`src/rtl/int_ctrl_pkg.sv`:
```
// Shared constants for the interrupt controller: source count, vector width,
// FSM state encodings (also decoded by the control unit) and the priority encoder.
package int_ctrl_pkg;

  localparam int NSRC  = 4;
  localparam int VEC_W = 2;

  typedef enum logic [1:0] {
    IC_IDLE    = 2'b00,
    IC_REQ     = 2'b01,
    IC_SERVICE = 2'b10
  } ic_state_e;

  // Lowest set index wins; bit 0 is the highest priority source.
  function automatic logic [VEC_W-1:0] prio_enc(input logic [NSRC-1:0] req);
    prio_enc = '0;
    for (int i = NSRC - 1; i >= 0; i--) begin
      if (req[i]) prio_enc = VEC_W'(i);
    end
  endfunction

endpackage

```
`src/rtl/int_ctrl_irq_sync_edge.sv`:
```
// One interrupt source: SYNC_STAGES-deep synchronizer, one-clock delay of the
// synchronized line, and the pending-set pulse (rising edge or level).
module irq_sync_edge #(
  parameter int SYNC_STAGES = 2,
  parameter int EDGE_MODE   = 1
) (
  input  logic clk,
  input  logic reset,
  input  logic irq,
  output logic set
);

  logic [SYNC_STAGES-1:0] chain_q, chain_d;
  logic                   delay_q, delay_d;
  logic                   sync_s;

  always_comb begin
    chain_d = {chain_q[SYNC_STAGES-2:0], irq};
    delay_d = chain_q[SYNC_STAGES-1];
  end

  always_ff @(posedge clk or posedge reset) begin
    if (reset) begin
      chain_q <= '0;
      delay_q <= 1'b0;
    end else begin
      chain_q <= chain_d;
      delay_q <= delay_d;
    end
  end

  assign sync_s = chain_q[SYNC_STAGES-1];

  generate
    if (EDGE_MODE != 0) begin : g_edge
      assign set = sync_s & ~delay_q;
    end else begin : g_level
      assign set = sync_s;
    end
  endgenerate

endmodule

```
`src/rtl/int_ctrl.sv`:
```
// Four-source prioritized interrupt controller with mask, global enable and a
// request/acknowledge/return handshake; vec_sel selects the vector register.
module int_ctrl
  import int_ctrl_pkg::*;
#(
  parameter int SYNC_STAGES = 2,
  parameter int EDGE_MODE   = 1
) (
  input  logic             clk,
  input  logic             reset,
  input  logic [NSRC-1:0]  irq_in,
  input  logic             mask_we,
  input  logic [NSRC-1:0]  mask_d,
  input  logic             ei,
  input  logic             di,
  input  logic             int_ack,
  input  logic             reti,
  output logic             int_req,
  output logic [VEC_W-1:0] vec_sel,
  output logic             in_service,
  output logic [NSRC-1:0]  pending_o
);

  logic [NSRC-1:0]  set_vec;
  logic [NSRC-1:0]  clr;
  logic [NSRC-1:0]  elig;
  logic [NSRC-1:0]  pending_q, pending_d;
  logic [NSRC-1:0]  src_en_q, src_en_d;
  logic             gie_q, gie_d;
  logic [VEC_W-1:0] vec_q, vec_d;
  ic_state_e        state_q, state_d;

  for (genvar g = 0; g < NSRC; g++) begin : g_src
    irq_sync_edge #(
      .SYNC_STAGES(SYNC_STAGES),
      .EDGE_MODE  (EDGE_MODE)
    ) u_sync (
      .clk  (clk),
      .reset(reset),
      .irq  (irq_in[g]),
      .set  (set_vec[g])
    );
  end

  always_comb begin
    gie_d = gie_q;
    if (ei) gie_d = 1'b1;
    if (di) gie_d = 1'b0;

    src_en_d = mask_we ? mask_d : src_en_q;
    elig     = pending_q & src_en_q;

    state_d = state_q;
    vec_d   = vec_q;
    clr     = '0;

    // A di strobe withdraws an outstanding request on the same edge, unless acked.
    case (state_q)
      IC_IDLE: begin
        if (gie_q && (elig != '0)) begin
          state_d = IC_REQ;
          vec_d   = prio_enc(elig);
        end
      end
      IC_REQ: begin
        if (int_ack) begin
          clr[vec_q] = 1'b1;
          state_d    = IC_SERVICE;
        end else if (!gie_d) begin
          state_d = IC_IDLE;
        end
      end
      IC_SERVICE: begin
        if (reti) state_d = IC_IDLE;
      end
      default: state_d = IC_IDLE;
    endcase

    pending_d = (pending_q & ~clr) | set_vec;
  end

  always_ff @(posedge clk or posedge reset) begin
    if (reset) begin
      pending_q <= '0;
      src_en_q  <= '0;
      gie_q     <= 1'b0;
      vec_q     <= '0;
      state_q   <= IC_IDLE;
    end else begin
      pending_q <= pending_d;
      src_en_q  <= src_en_d;
      gie_q     <= gie_d;
      vec_q     <= vec_d;
      state_q   <= state_d;
    end
  end

  assign int_req    = (state_q == IC_REQ);
  assign in_service = (state_q == IC_SERVICE);
  assign vec_sel    = vec_q;
  assign pending_o  = pending_q;

endmodule

```
`config.mk`:
```
export PLATFORM = asap7
export DESIGN_NAME = int_ctrl
export DESIGN_NICKNAME = d
export VERILOG_FILES = /design/src/rtl/int_ctrl_pkg.sv /design/src/rtl/int_ctrl_irq_sync_edge.sv /design/src/rtl/int_ctrl.sv
export SDC_FILE = /design/constraint.sdc
export NUM_CORES = 1
export LEC_CHECK = 0
export BUFFER_PORTS_ARGS = -buffer_cell BUFx2_ASAP7_75t_R
export CORE_MARGIN = 1
export CORE_UTILIZATION = 58
export CORNER = BC
export CTS_CLUSTER_DIAMETER = 5
export CTS_CLUSTER_SIZE = 28
export DETAILED_ROUTE_END_ITERATION = 10
export GPL_TIMING_DRIVEN = 0
export PLACE_DENSITY = 0.84
export SYNTH_ARGS = -nofsm -noshare
export SYNTH_HDL_FRONTEND = slang
export SYNTH_SLANG_ARGS = --single-unit
```
`constraint.sdc`:
```
# times in ps, capacitances in fF
create_clock -name clk -period 340 [get_ports clk]
set_clock_uncertainty 15 [all_clocks]
set_input_delay 34 -clock clk [delete_from_list [all_inputs] [get_ports clk]]
set_output_delay 34 -clock clk [all_outputs]
set_load 0.5 [all_outputs]
```
Word-level counts from Yosys, hierarchy flattened
Index checks and enable logic that the tools add are counted.
Cells by class
  eq/ne operators: 5
  reductions and logical operators: 6
  magnitude comparators: 2
  mux-type cells: 15
  bitwise logic cells: 12
Operators by type and width (number)
  2-bit two-way mux: 8
  4-bit bitwise AND: 2
  4-bit two-way mux: 2
  2-bit case mux with 3 select lines: 1
  1-bit bitwise AND: 4
  2-bit != test (second input constant): 2
  1-bit inverter: 4
  4-bit inverter: 1
  4-bit OR: 1
  4-bit nonzero test: 1
  2-bit by 3-bit < comparator with 1-bit output (second input constant): 1
  1-bit two-way mux: 3
  3-bit != test (second input constant): 1
  3-bit AND reduction: 1
  1-bit demux with 2-bit select: 1
  2-bit by 1-bit == test with 1-bit output (second input constant): 1
  2-bit == test (second input constant): 1
  2-bit by 1-bit >= comparator with 1-bit output (second input constant): 1
  1-bit logical AND: 2
  2-bit logical NOT: 1
  2-bit AND reduction: 1
Storage, ports and cells
  output and inout bits: 8
  logic and storage cells: 53
  register bits: 25

Longest topological paths before layout
Gate-level depths: netlist (run 1).
  depth in word-level cells: 9
  depth in mapped cells: 4
  depth with buffers taken out: 3

Hierarchy
A second synthesis (run 1) with hierarchy kept.
Second synthesis, totals
  cells, all modules: 97
  area, all modules: 15.659 um^2
By module, submodules not included
  int_ctrl: instances 1, area each 9.652 um^2, cells each 65, seq. area each 4.928 um^2
  irq_sync_edge: instances 4, area each 1.502 um^2, cells each 8, seq. area each 1.137 um^2

Worst setup path after synthesis (run 1)
No wires, ideal clock.
  kind: register to register
  start: register state_q[1]
  end: register pending_q[1], in the netlist pending_o[1]
  path slack: 207.0 ps
  period minus slack after synthesis: 133.0 ps
  required time: 319.7 ps
  buffers on the path: 0
  cell stages (with the launch flop): 4
  setup time: 5.3 ps
  arrival time: 112.7 ps
  cell sequence: DFFASRHQNx1 > INVx3 > OR5x1 > AO22x2
Between the ends
  longest elaborated chain between the ends: 5
RTL lines
  from (decl): RTL line int_ctrl.sv:31  | ic_state_e state_q, state_d;
  from (signal assigned): RTL line int_ctrl.sv:94  | state_q <= state_d;
  2-bit by 1-bit == test with 1-bit output: RTL line int_ctrl.sv:58  | case (state_q)
  4-bit two-way mux: RTL line int_ctrl.sv:58
  4-bit inverter: RTL line int_ctrl.sv:79  | pending_d = (pending_q & ~clr) | set_vec;
  4-bit bitwise AND: RTL line int_ctrl.sv:79
  4-bit OR: RTL line int_ctrl.sv:79
  named net pending_d[1]: RTL line int_ctrl.sv:27  | logic [NSRC-1:0] pending_q, pending_d;
  to (signal assigned): RTL line int_ctrl.sv:90  | pending_q <= pending_d;
  to (decl): RTL line int_ctrl.sv:27
The timed path passes the listed nets, and every way through them passes these cells.
A chain may end at the register's enable or synchronous reset.

Worst setup path after layout (run 1)
  start: register state_q[1]
  end: output port in_service
Between the ends
  longest elaborated chain between the ends: 1
RTL lines
  2-bit == test: RTL line int_ctrl.sv:99  | assign in_service = (state_q == IC_SERVICE);
  to (decl): RTL line int_ctrl.sv:20  | output logic in_service,
No other way between the ends.

==> results.tsv, run 1 <==
metric	value	unit
run status	finished clean	
share of the synthesized area in the top cell type	64.87	%
routed wirelength normalized by instance count	1.324	um
smallest setup slack after layout	147.0	ps
net switching component of the power	0.00007852	W
die area	49.25	um2
R2R depth	4	
Mapped Avg Cell Area	0.1739	um2
vias in the first global route	988	
Hold WC Path Type	in2reg	
Final Hold Viols	0	
startpoint of the worst register-to-register path	state_q[1]	
Routed M4 length	14	um
P per Cell Area	12070	nW/um2
total chip power	0.0002404	W
M3 wirelength from detailed routing	134	um
Routed Wire Length	249	um
Clock Pin Slew Worst Setup and Hold Paths	29	ps
share of the cycle needed by the critical path after routing	56.77	%
reg-to-reg critical path endpoint	state_q[1]	
maximum ir drop on the vdd rail	0.004952	V
area growth from synthesis to layout	36.33	%
highest achievable clock rate	5181	MHz
Post-synth top flop	DFFASRHQNx1_ASAP7_75t_R	
top-level port count	23	
post-DP HPWL	184	um
crit path capture type	output pin	
average vias per placed instance	5.415	
worst hold path depth	3	
number of placement rows	18	
Max Transition Viols Final	0	
flop and latch count out of synthesis	25	
total gr overflow	0	
number of optimization iterations in the first detailed-route pass	2	
area of the mapped netlist	14.61	um2
arrival time at the worst endpoint	144	ps
clock tree from TritonCTS	done	
leading post-synthesis cells by cell area	DFFASRHQNx1_ASAP7_75t_R (65%), INVx1_ASAP7_75t_R (5.4%), OA21x2_ASAP7_75t_R (4.2%)	
internal power of the cells	0.0001619	W
Yosys warning count	1	
number of DRC markers after the initial detailed-route iteration	21	
net switching fraction of the power	32.66	%
setup repair after global routing missed its margin	no	
drt drc	0	
clock latency on the worst-skew pair	36	ps
reg2reg setup slack	193	ps
start point of the worst min-delay path	irq_in[1]	
critical path fanouts, max	6	
H-tree level count	1	
global-route wire length before repair	416	um
start-to-end type of the worst setup path	reg2out	
part of the power in combinational logic	28.0	%
I/O Buffers	22	
top cell type by total area after synthesis	DFFASRHQNx1_ASAP7_75t_R	
overall track demand over capacity in global routing	6.757	%
Least-Margin Pin Slew	144.4	ps
Setup Viol. Count Final	0	
Synth cell types	22	
sequential cell area fraction in the yosys report	64.87	%
core area	24.14	um2
Gate Count Post-Synth	84	
ranking of synthesized cells by instance count	DFFASRHQNx1_ASAP7_75t_R (25), INVx1_ASAP7_75t_R (18), OA21x2_ASAP7_75t_R (6), NAND2x1_ASAP7_75t_R (5)	
CTS sink count	25	
number of nets in the finished design	168	
remaining antenna violation count	0	
leakage dissipation	8.516	nW
fraction of power consumed by the clock network	19.9	%
die boundary height	7.018	um
most used standard cell by instance count after synthesis	DFFASRHQNx1_ASAP7_75t_R	
setup TNS after final layout	0	ps
Rel. slew slack	54.87	%
vias after detailed routing	1018	
worst setup path start	state_q[1]	
core utilization of the finished layout	82.49	%
RD Place Congestion	0.4891	
placed insts	166	
final period demand of the worst path	193.0	ps
largest net degree at the start of global routing	26	
floorplan die width	7.018	um
share of async-settable or async-resettable flops after synthesis	100.0	%
share of post-route cells with drive strength above 1	41.45	%
# diodes	0	
Resized Gates After CTS	0	
share of power burned in registers	52.1	%
hold worst-path end	g_src[1].u_sync.chain_q[0]	
data required time at the worst endpoint	291	ps
wire length on M2	82	um
critical path launch point type	flop	
Post-Place Worst Slack	191.5	ps
clock root buffer master	BUFx2_ASAP7_75t_R	
# Max-Cap Violations	0	
clock buffers created by TritonCTS	3	
Longest Clk Path Bufs	2	
initial standard-cell utilization of the core	60.51	%
non-filler instance count after layout	188	
## layer usage
| metal | part of all wire, % | track usage (%) |
|---|---|---|
| M2 | 33 | 12.60 |
| M3 | 54 | 14.32 |
| M4 | 5.6 | 2.443 |
| M5 | 7.2 | 3.962 |
| M6 | 0 | 0 |
| M7 | 0 | 0 |
## cells by family after synthesis
family,count (synthesis),share of synthesized area (%)
flops,25,64.87
buf+inv,22,7.285
simple gates,19,12.67
compound gates,17,14.87
other cells,1,0.2994
## power by group through the flow
stage                     clock [W]  sequential [W]  combinational (W)
after floorplan                   0        0.000126          0.0000437
after global placement            0        0.000128          0.0000606
after detailed placement          0        0.000128          0.0000617
after CTS                 0.0000478        0.000125          0.0000665
after global routing      0.0000514        0.000126          0.0000703
final                     0.0000478        0.000125          0.0000673
## cell usage in the layout, fill, tap and decap left out, drive strengths merged
master / instances
BUF: 45
DFFASRHQN: 25
TIEHI: 25
INV: 21
OA21: 6
NAND2: 5
AO22: 5
OR5: 4
OR3: 3
NOR2: 3
OAI22: 2
OA22: 2
AND3: 1
AO32: 1
OR2: 1
AOI22: 1
AND2: 1
AND4: 1
## state kept, by name (all words and copies together), names as in the netlist
signal	flops
g_src.u_sync.delay_q	4
vec_sel	2
g_src.u_sync.chain_q	8
pending_o	4
state_q	2
src_en_q	4
gie_q	1
## cell type report
| class | count | area (um2) |
|---|---|---|
| tap | 36 | 1.050 |
| clock buffer | 4 | 0.2916 |
| buffer | 1 | 0.08748 |
| multi-input combinational | 36 | 4.024 |
| timing repair buffer | 40 | 2.916 |
| inverter | 21 | 0.9769 |
| sequential | 25 | 9.477 |
| tie | 25 | 1.094 |
| fill | 107 | 4.228 |
## stage by stage
step / hold slack (ps) / area [um2]
2_1_floorplan: 9.028 / 15.66
3_3_place_gp: 16.34 / 18.31
4_1_cts: 1.985 / 19.77
3_5_place_dp: 16.53 / 18.31
6_report: 2.335 / 19.92
5_1_grt: 0.6905 / 19.92
## how the worst max path moves through the flow
stage | to | slack [ps] | cells after the start
2_1_floorplan | pending_o[1] | 207 | 3
3_3_place_gp | in_service | 193 | 3
3_5_place_dp | in_service | 192 | 3
4_1_cts | in_service | 147 | 3
5_1_grt | in_service | 143 | 3
6_report | in_service | 147 | 3
## critical path: stages (launching register included)
cell and delay, ps:
DFFASRHQNx1_ASAP7_75t_R 59, INVx3_ASAP7_75t_R 16, AND2x2_ASAP7_75t_R 19, BUFx2_ASAP7_75t_R 13
## timing repair
action                                 CTS  global route
endpoints found under the hold margin   10             2
setup buffers                            0             0
hold buffers                            16             2
Note: power is estimated with default switching activity, not from simulation.
==> run 2, diff against run 1 <==
Settings changed: CORE_UTILIZATION 58 to 48, PLACE_DENSITY 0.84 to 0.75.
Clock period 340 ps to 160 ps, I/O delays scaled along.
==> results.tsv, run 2 (synthesis results as in run 1) <==
metric	value	unit	change
Setup Viol. Count Final	0		unchanged
share of post-route cells with drive strength above 1	50.56	%	+9.1 points
fraction of power consumed by the clock network	18.5	%	-1.4 points
startpoint of the worst register-to-register path	state_q[1]		
remaining antenna violation count	0		unchanged
average vias per placed instance	5.127		-5.3%
overall track demand over capacity in global routing	6.380	%	-0.38 points
share of power burned in registers	49.0	%	-3.1 points
CTS sink count	25		unchanged
leakage dissipation	10.31	nW	+21%
part of the power in combinational logic	32.6	%	+4.6 points
H-tree level count	1		unchanged
Final Hold Viols	0		unchanged
Max Transition Viols Final	0		unchanged
core area	29.45	um2	+22%
reg2reg setup slack	11	ps	-182 ps
Least-Margin Pin Slew	149.5	ps	+5.106 ps
leading cell type in the layout, fill and taps excluded	BUFx2_ASAP7_75t_R		
setup repair after global routing missed its margin	yes		
post-DP HPWL	175.6	um	-4.6%
R2R depth	4		unchanged
endpoint of the worst setup timing path	in_service		
number of optimization iterations in the first detailed-route pass	3		+1
Hold WC Path Type	in2reg		
die area	56.49	um2	+15%
critical path launch point type	flop		
Hold WS	1.987	ps	-0.3473 ps
die boundary height	7.516	um	+7.1%
RD Place Congestion	0.4698		-3.9%
number of nets in the finished design	196		+17%
Rel. slew slack	53.28	%	-1.6 points
net switching component of the power	0.0001723	W	+120%
I/O Buffers	22		unchanged
largest net degree at the start of global routing	26		unchanged
clock latency on the worst-skew pair	35	ps	about the same
number of placement rows	20		+2
Longest Clk Path Bufs	2		unchanged
number of DRC markers after the initial detailed-route iteration	15		-29%
maximum ir drop on the vdd rail	0.01665	V	+240%
critical path fanouts, max	4		-2
Clock Pin Slew Worst Setup and Hold Paths	29	ps	about the same
smallest setup slack after layout	0.5382	ps	-146.4 ps
final period demand of the worst path	159.5	ps	
vias in the first global route	1119		+13%
internal power of the cells	0.0003699	W	+130%
clock tree from TritonCTS	done		
floorplan die width	7.516	um	+7.1%
top-level port count	23		unchanged
initial standard-cell utilization of the core	49.60	%	-11 points
Post-Place Worst Slack	20.38	ps	-171.1 ps
clock root buffer master	BUFx2_ASAP7_75t_R		
register bank with the most flops	g_src.u_sync.chain_q		
Largest register FFs	8		unchanged
routed wirelength normalized by instance count	1.218	um	-8.0%
total gr overflow	0		unchanged
Routed Wire Length	268	um	+7.6%
core utilization of the finished layout	75.74	%	-6.7 points
start-to-end type of the worst setup path	reg2out		
drt drc	0		unchanged
data required time at the worst endpoint	129	ps	-162 ps
highest achievable clock rate	6271	MHz	
area growth from synthesis to layout	52.70	%	
arrival time at the worst endpoint	128	ps	-16 ps
most frequent cells in the layout	BUFx2_ASAP7_75t_R (64), DFFASRHQNx1_ASAP7_75t_R (25), TIEHIx1_ASAP7_75t_R (25), INVx1_ASAP7_75t_R (18), BUFx3_ASAP7_75t_R (8)		
# Max-Cap Violations	0		unchanged
global-route wire length before repair	466	um	+12%
# diodes	0		unchanged
reg-to-reg critical path endpoint	state_q[0]		
share of the cycle needed by the critical path after routing	99.66	%	
clock buffers created by TritonCTS	3		unchanged
net switching fraction of the power	31.78	%	-0.89 points
P per Cell Area	24300	nW/um2	+100%
run status	finished clean		
crit path capture type	output pin		
vias after detailed routing	1128		+11%
worst setup path start	state_q[1]		
run 2: metrics by stage:
step | total power, W | std cells | setup TNS, ps | instance area [um2]
global placement | 0.0004004 | 170 | 0 | 18.43
global route | 0.0005615 | 220 | -7.996 | 22.31
CTS | 0.0005373 | 218 | -0.1345 | 22.12
floorplan | 0.0003610 | 108 | 0 | 15.66
detailed placement | 0.0004027 | 170 | 0 | 18.43
finish | 0.0005421 | 220 | 0 | 22.31
run 2: critical path: stages (launching register included):
cell	delay [ps]
DFFASRHQNx1_ASAP7_75t_R	53
INVx3_ASAP7_75t_R	13
AND2x4_ASAP7_75t_R	15
BUFx3_ASAP7_75t_R	11
run 2: per-layer routing:
metal,vias up,global-route usage [%],part of all wire [%],wire length [um]
M2,609,13.03,35,94
M4,22,1.869,7.5,20
M7,-,0,0,0
M5,0,3.451,7.1,19
M6,0,0,0,0
M1,442,-,-,-
M3,55,13.01,50,134
run 2: worst min-delay path by stage:
stage / to / startpoint / slack, ps / cells after the start
final: state_q[0] / int_ack / 2 / 4
after global routing: state_q[0] / int_ack / 1 / 4
after CTS: state_q[0] / int_ack / 0.3 / 4
after detailed placement: g_src[1].u_sync.chain_q[0] / irq_in[1] / 2 / 1
after global placement: g_src[2].u_sync.chain_q[0] / irq_in[2] / 2 / 1
after floorplan: g_src[0].u_sync.chain_q[0] / irq_in[0] / -9 / 0
run 2: power by group through the flow:
stage	Combinational (W)	Sequential, W	Clock, W
floorplan	0.0000928	0.000268	0
global placement	0.000129	0.000271	0
detailed placement	0.000131	0.000272	0
CTS	0.000170	0.000265	0.000102
global route	0.000185	0.000268	0.000108
finish	0.000176	0.000265	0.000100
run 2: timing repair:
action / 4_1_cts / 5_1_grt
resized for setup: 3 / 1
hold buffers: 40 / 0
setup buffers: 4 / 2
hold endpoints to repair: 24 / 0
endpoints found under the setup margin: 2 / 2
pin swaps: 1 / 1
run 2: final cells by class:
type / instances / area (um2)
repair buffers: 68 / 5.074
flip-flops and latches: 25 / 9.477
clock buffers: 4 / 0.2916
multi-input cells: 36 / 4.082
well taps: 40 / 1.166
plain buffers: 1 / 0.1458
inverters: 21 / 0.9769
fillers: 141 / 7.144
tie cells: 25 / 1.094
==> run 3, diff against run 2 <==
Settings changed: CORE_UTILIZATION 48 to 53, PLACE_DENSITY 0.75 to 0.78.
Clock period 160 ps to 150 ps, I/O delays scaled along.
==> results.tsv, run 3 (synthesis results as in run 1) <==
metric	value	unit	change
total chip power	0.0006045	W	+11%
final period demand of the worst path	163.9	ps	
area used by sequential logic in the layout	9.477	um2	unchanged
register bank with the most flops	g_src.u_sync.chain_q		
smallest setup slack after layout	-13.87	ps	-14.41 ps
# diodes	0		unchanged
Critical Path, Cell by Cell	INVx3 > AND2x4 > BUFx3		
Longest Clk Path Bufs	2		unchanged
share of post-route cells with drive strength above 1	51.10	%	+0.54 points
data required time at the worst endpoint	120	ps	-9 ps
Setup Viol. Count Final	5		+5
number of DRC markers after the initial detailed-route iteration	20		+5
CTS sink count	25		unchanged
area used by multi-input combinational logic	4.082	um2	unchanged
routed wirelength normalized by instance count	1.386	um	+14%
critical path launch point type	flop		
Hold WS	2.668	ps	+0.6812 ps
crit path capture type	output pin		
maximum ir drop on the vdd rail	0.01473	V	-12%
setup repair after global routing missed its margin	yes		
Hold WC Path Type	in2reg		
die area	52.56	um2	-7.0%
I/O Buffers	22		unchanged
drt drc	0		unchanged
global routing usage on M2	12.24	%	-0.79 points
CP max stage delay	56	ps	+3 ps
remaining antenna violation count	0		unchanged
violated checks	setup timing		
vias in the first global route	1098		-1.9%
area growth from synthesis to layout	53.89	%	
Cell Area, Placed	18.37	um2	-0.32%
clock tree from TritonCTS	done		
floorplan die width	7.250	um	-3.5%
start-to-end type of the worst setup path	reg2out		
Rel. slew slack	53.60	%	+0.32 points
run status	finished, violations left		
overall track demand over capacity in global routing	7.107	%	+0.73 points
Final Hold Viols	0		unchanged
Critical Path Slowest Stage Cell	DFFASRHQNx1_ASAP7_75t_R		
most frequent cells in the layout	BUFx2_ASAP7_75t_R (64), DFFASRHQNx1_ASAP7_75t_R (25), TIEHIx1_ASAP7_75t_R (25), INVx1_ASAP7_75t_R (18), BUFx3_ASAP7_75t_R (9)		
share of the cycle needed by the critical path after routing	109.2	%	
total gr overflow	0		unchanged
average vias per placed instance	5.368		+4.7%
leading cell type in the layout, fill and taps excluded	BUFx2_ASAP7_75t_R		
number of placement rows	19		-5.0%
P per Cell Area	26890	nW/um2	+11%
top-level port count	23		unchanged
die boundary height	7.250	um	-3.5%
H-tree level count	1		unchanged
initial standard-cell utilization of the core	54.93	%	+5.3 points
leakage dissipation	10.44	nW	+1.3%
Largest register FFs	8		unchanged
# Max-Cap Violations	0		unchanged
M3 GRT Util	17.13	%	+4.1 points
M4 demand-to-capacity share in global routing	2.112	%	+0.24 points
clock root buffer master	BUFx2_ASAP7_75t_R		
clock latency on the worst-skew pair	37	ps	about the same
Least-Margin Pin Slew	148.5	ps	-1.029 ps
clock buffers created by TritonCTS	3		unchanged
Routed Wire Length	305	um	+14%
Clock Pin Slew Worst Setup and Hold Paths	30	ps	+2 ps
critical path fanouts, max	3		-1
arrival time at the worst endpoint	134	ps	+5 ps
number of nets in the finished design	198		+1.0%
global-route wire length before repair	458	um	-1.7%
most used routing layer in global routing	M3		
number of optimization iterations in the first detailed-route pass	2		-1
Final Instance Area	22.48	um2	+0.78%
Max Transition Viols Final	0		unchanged
vias after detailed routing	1181		+4.7%
Fill cells	104		-26%
highest achievable clock rate	6103	MHz	
core area	26.59	um2	-9.7%
largest net degree at the start of global routing	26		unchanged
post-DP HPWL	184.1	um	+4.8%
RD Place Congestion	0.4825		+2.7%
run 3: metal layers:
metal	share of wire (%)	wire length [um]	up-vias
M7	0	0	-
M6	0	0	0
M5	5.6	17	0
M4	7.2	22	21
M3	57	174	74
M2	30	91	640
M1	-	-	446
run 3: path summary, 6_finish.rpt:
kind                                       startpoint  depth (start not counted)                          to  slack [ps]
setup / recovery                           state_q[1]                          3                  in_service         -14
hold / removal                                int_ack                          4                  state_q[0]           3
hold reg to reg            g_src[2].u_sync.chain_q[0]                          1  g_src[2].u_sync.chain_q[1]          17
setup reg to reg                           state_q[1]                          5                pending_o[2]          -9
max in group asynchronous                       reset                          3                pending_o[0]          85
min in group asynchronous                       reset                          3     g_src[0].u_sync.delay_q           7
run 3: metrics by stage:
stage | instances | setup WS (ps) | util, % | setup TNS (ps)
floorplan | 108 | 17.04 | - | 0
global placement | 168 | 11.31 | 69.08 | 0
CTS | 214 | -16.84 | 82.18 | -50.54
detailed placement | 168 | 10.55 | 69.08 | 0
global route | 220 | -15.58 | 84.54 | -55.80
finish | 220 | -13.87 | 84.54 | -48.61
run 3: where the power goes:
part,switching [W],internal (W),leakage [nW]
clock network,0.0000738,0.0000359,0.174
registers,0.0000298,0.000250,3.00
logic,0.0000914,0.000123,7.27
run 3: cell type report:
cell class / instances / area share (%)
Buffer: 1 / 0.3891
Clock buffer: 4 / 1.297
Inverter: 21 / 4.345
Multi-Input combinational cell: 36 / 18.16
Timing Repair Buffer: 70 / 23.87
Sequential cell: 25 / 42.15
Tie cell: 25 / 4.864
Tap cell: 38 / 4.929
run 3: critical path, delay by kind of cell, from the launching register on:
kind / cells / cell delay, ps
AND/OR/NAND/NOR: 1 / 15
buffers and inverters: 2 / 26
flip-flops: 1 / 56
run 3: repair_timing:
item / 4_1_cts / 5_1_grt
hold buffers: 39 / 1
resized for setup: 3 / 1
setup buffers: 3 / 5
pin swaps: 1 / 6
endpoints found under the setup margin: 4 / 6
hold endpoints to repair: 36 / 1
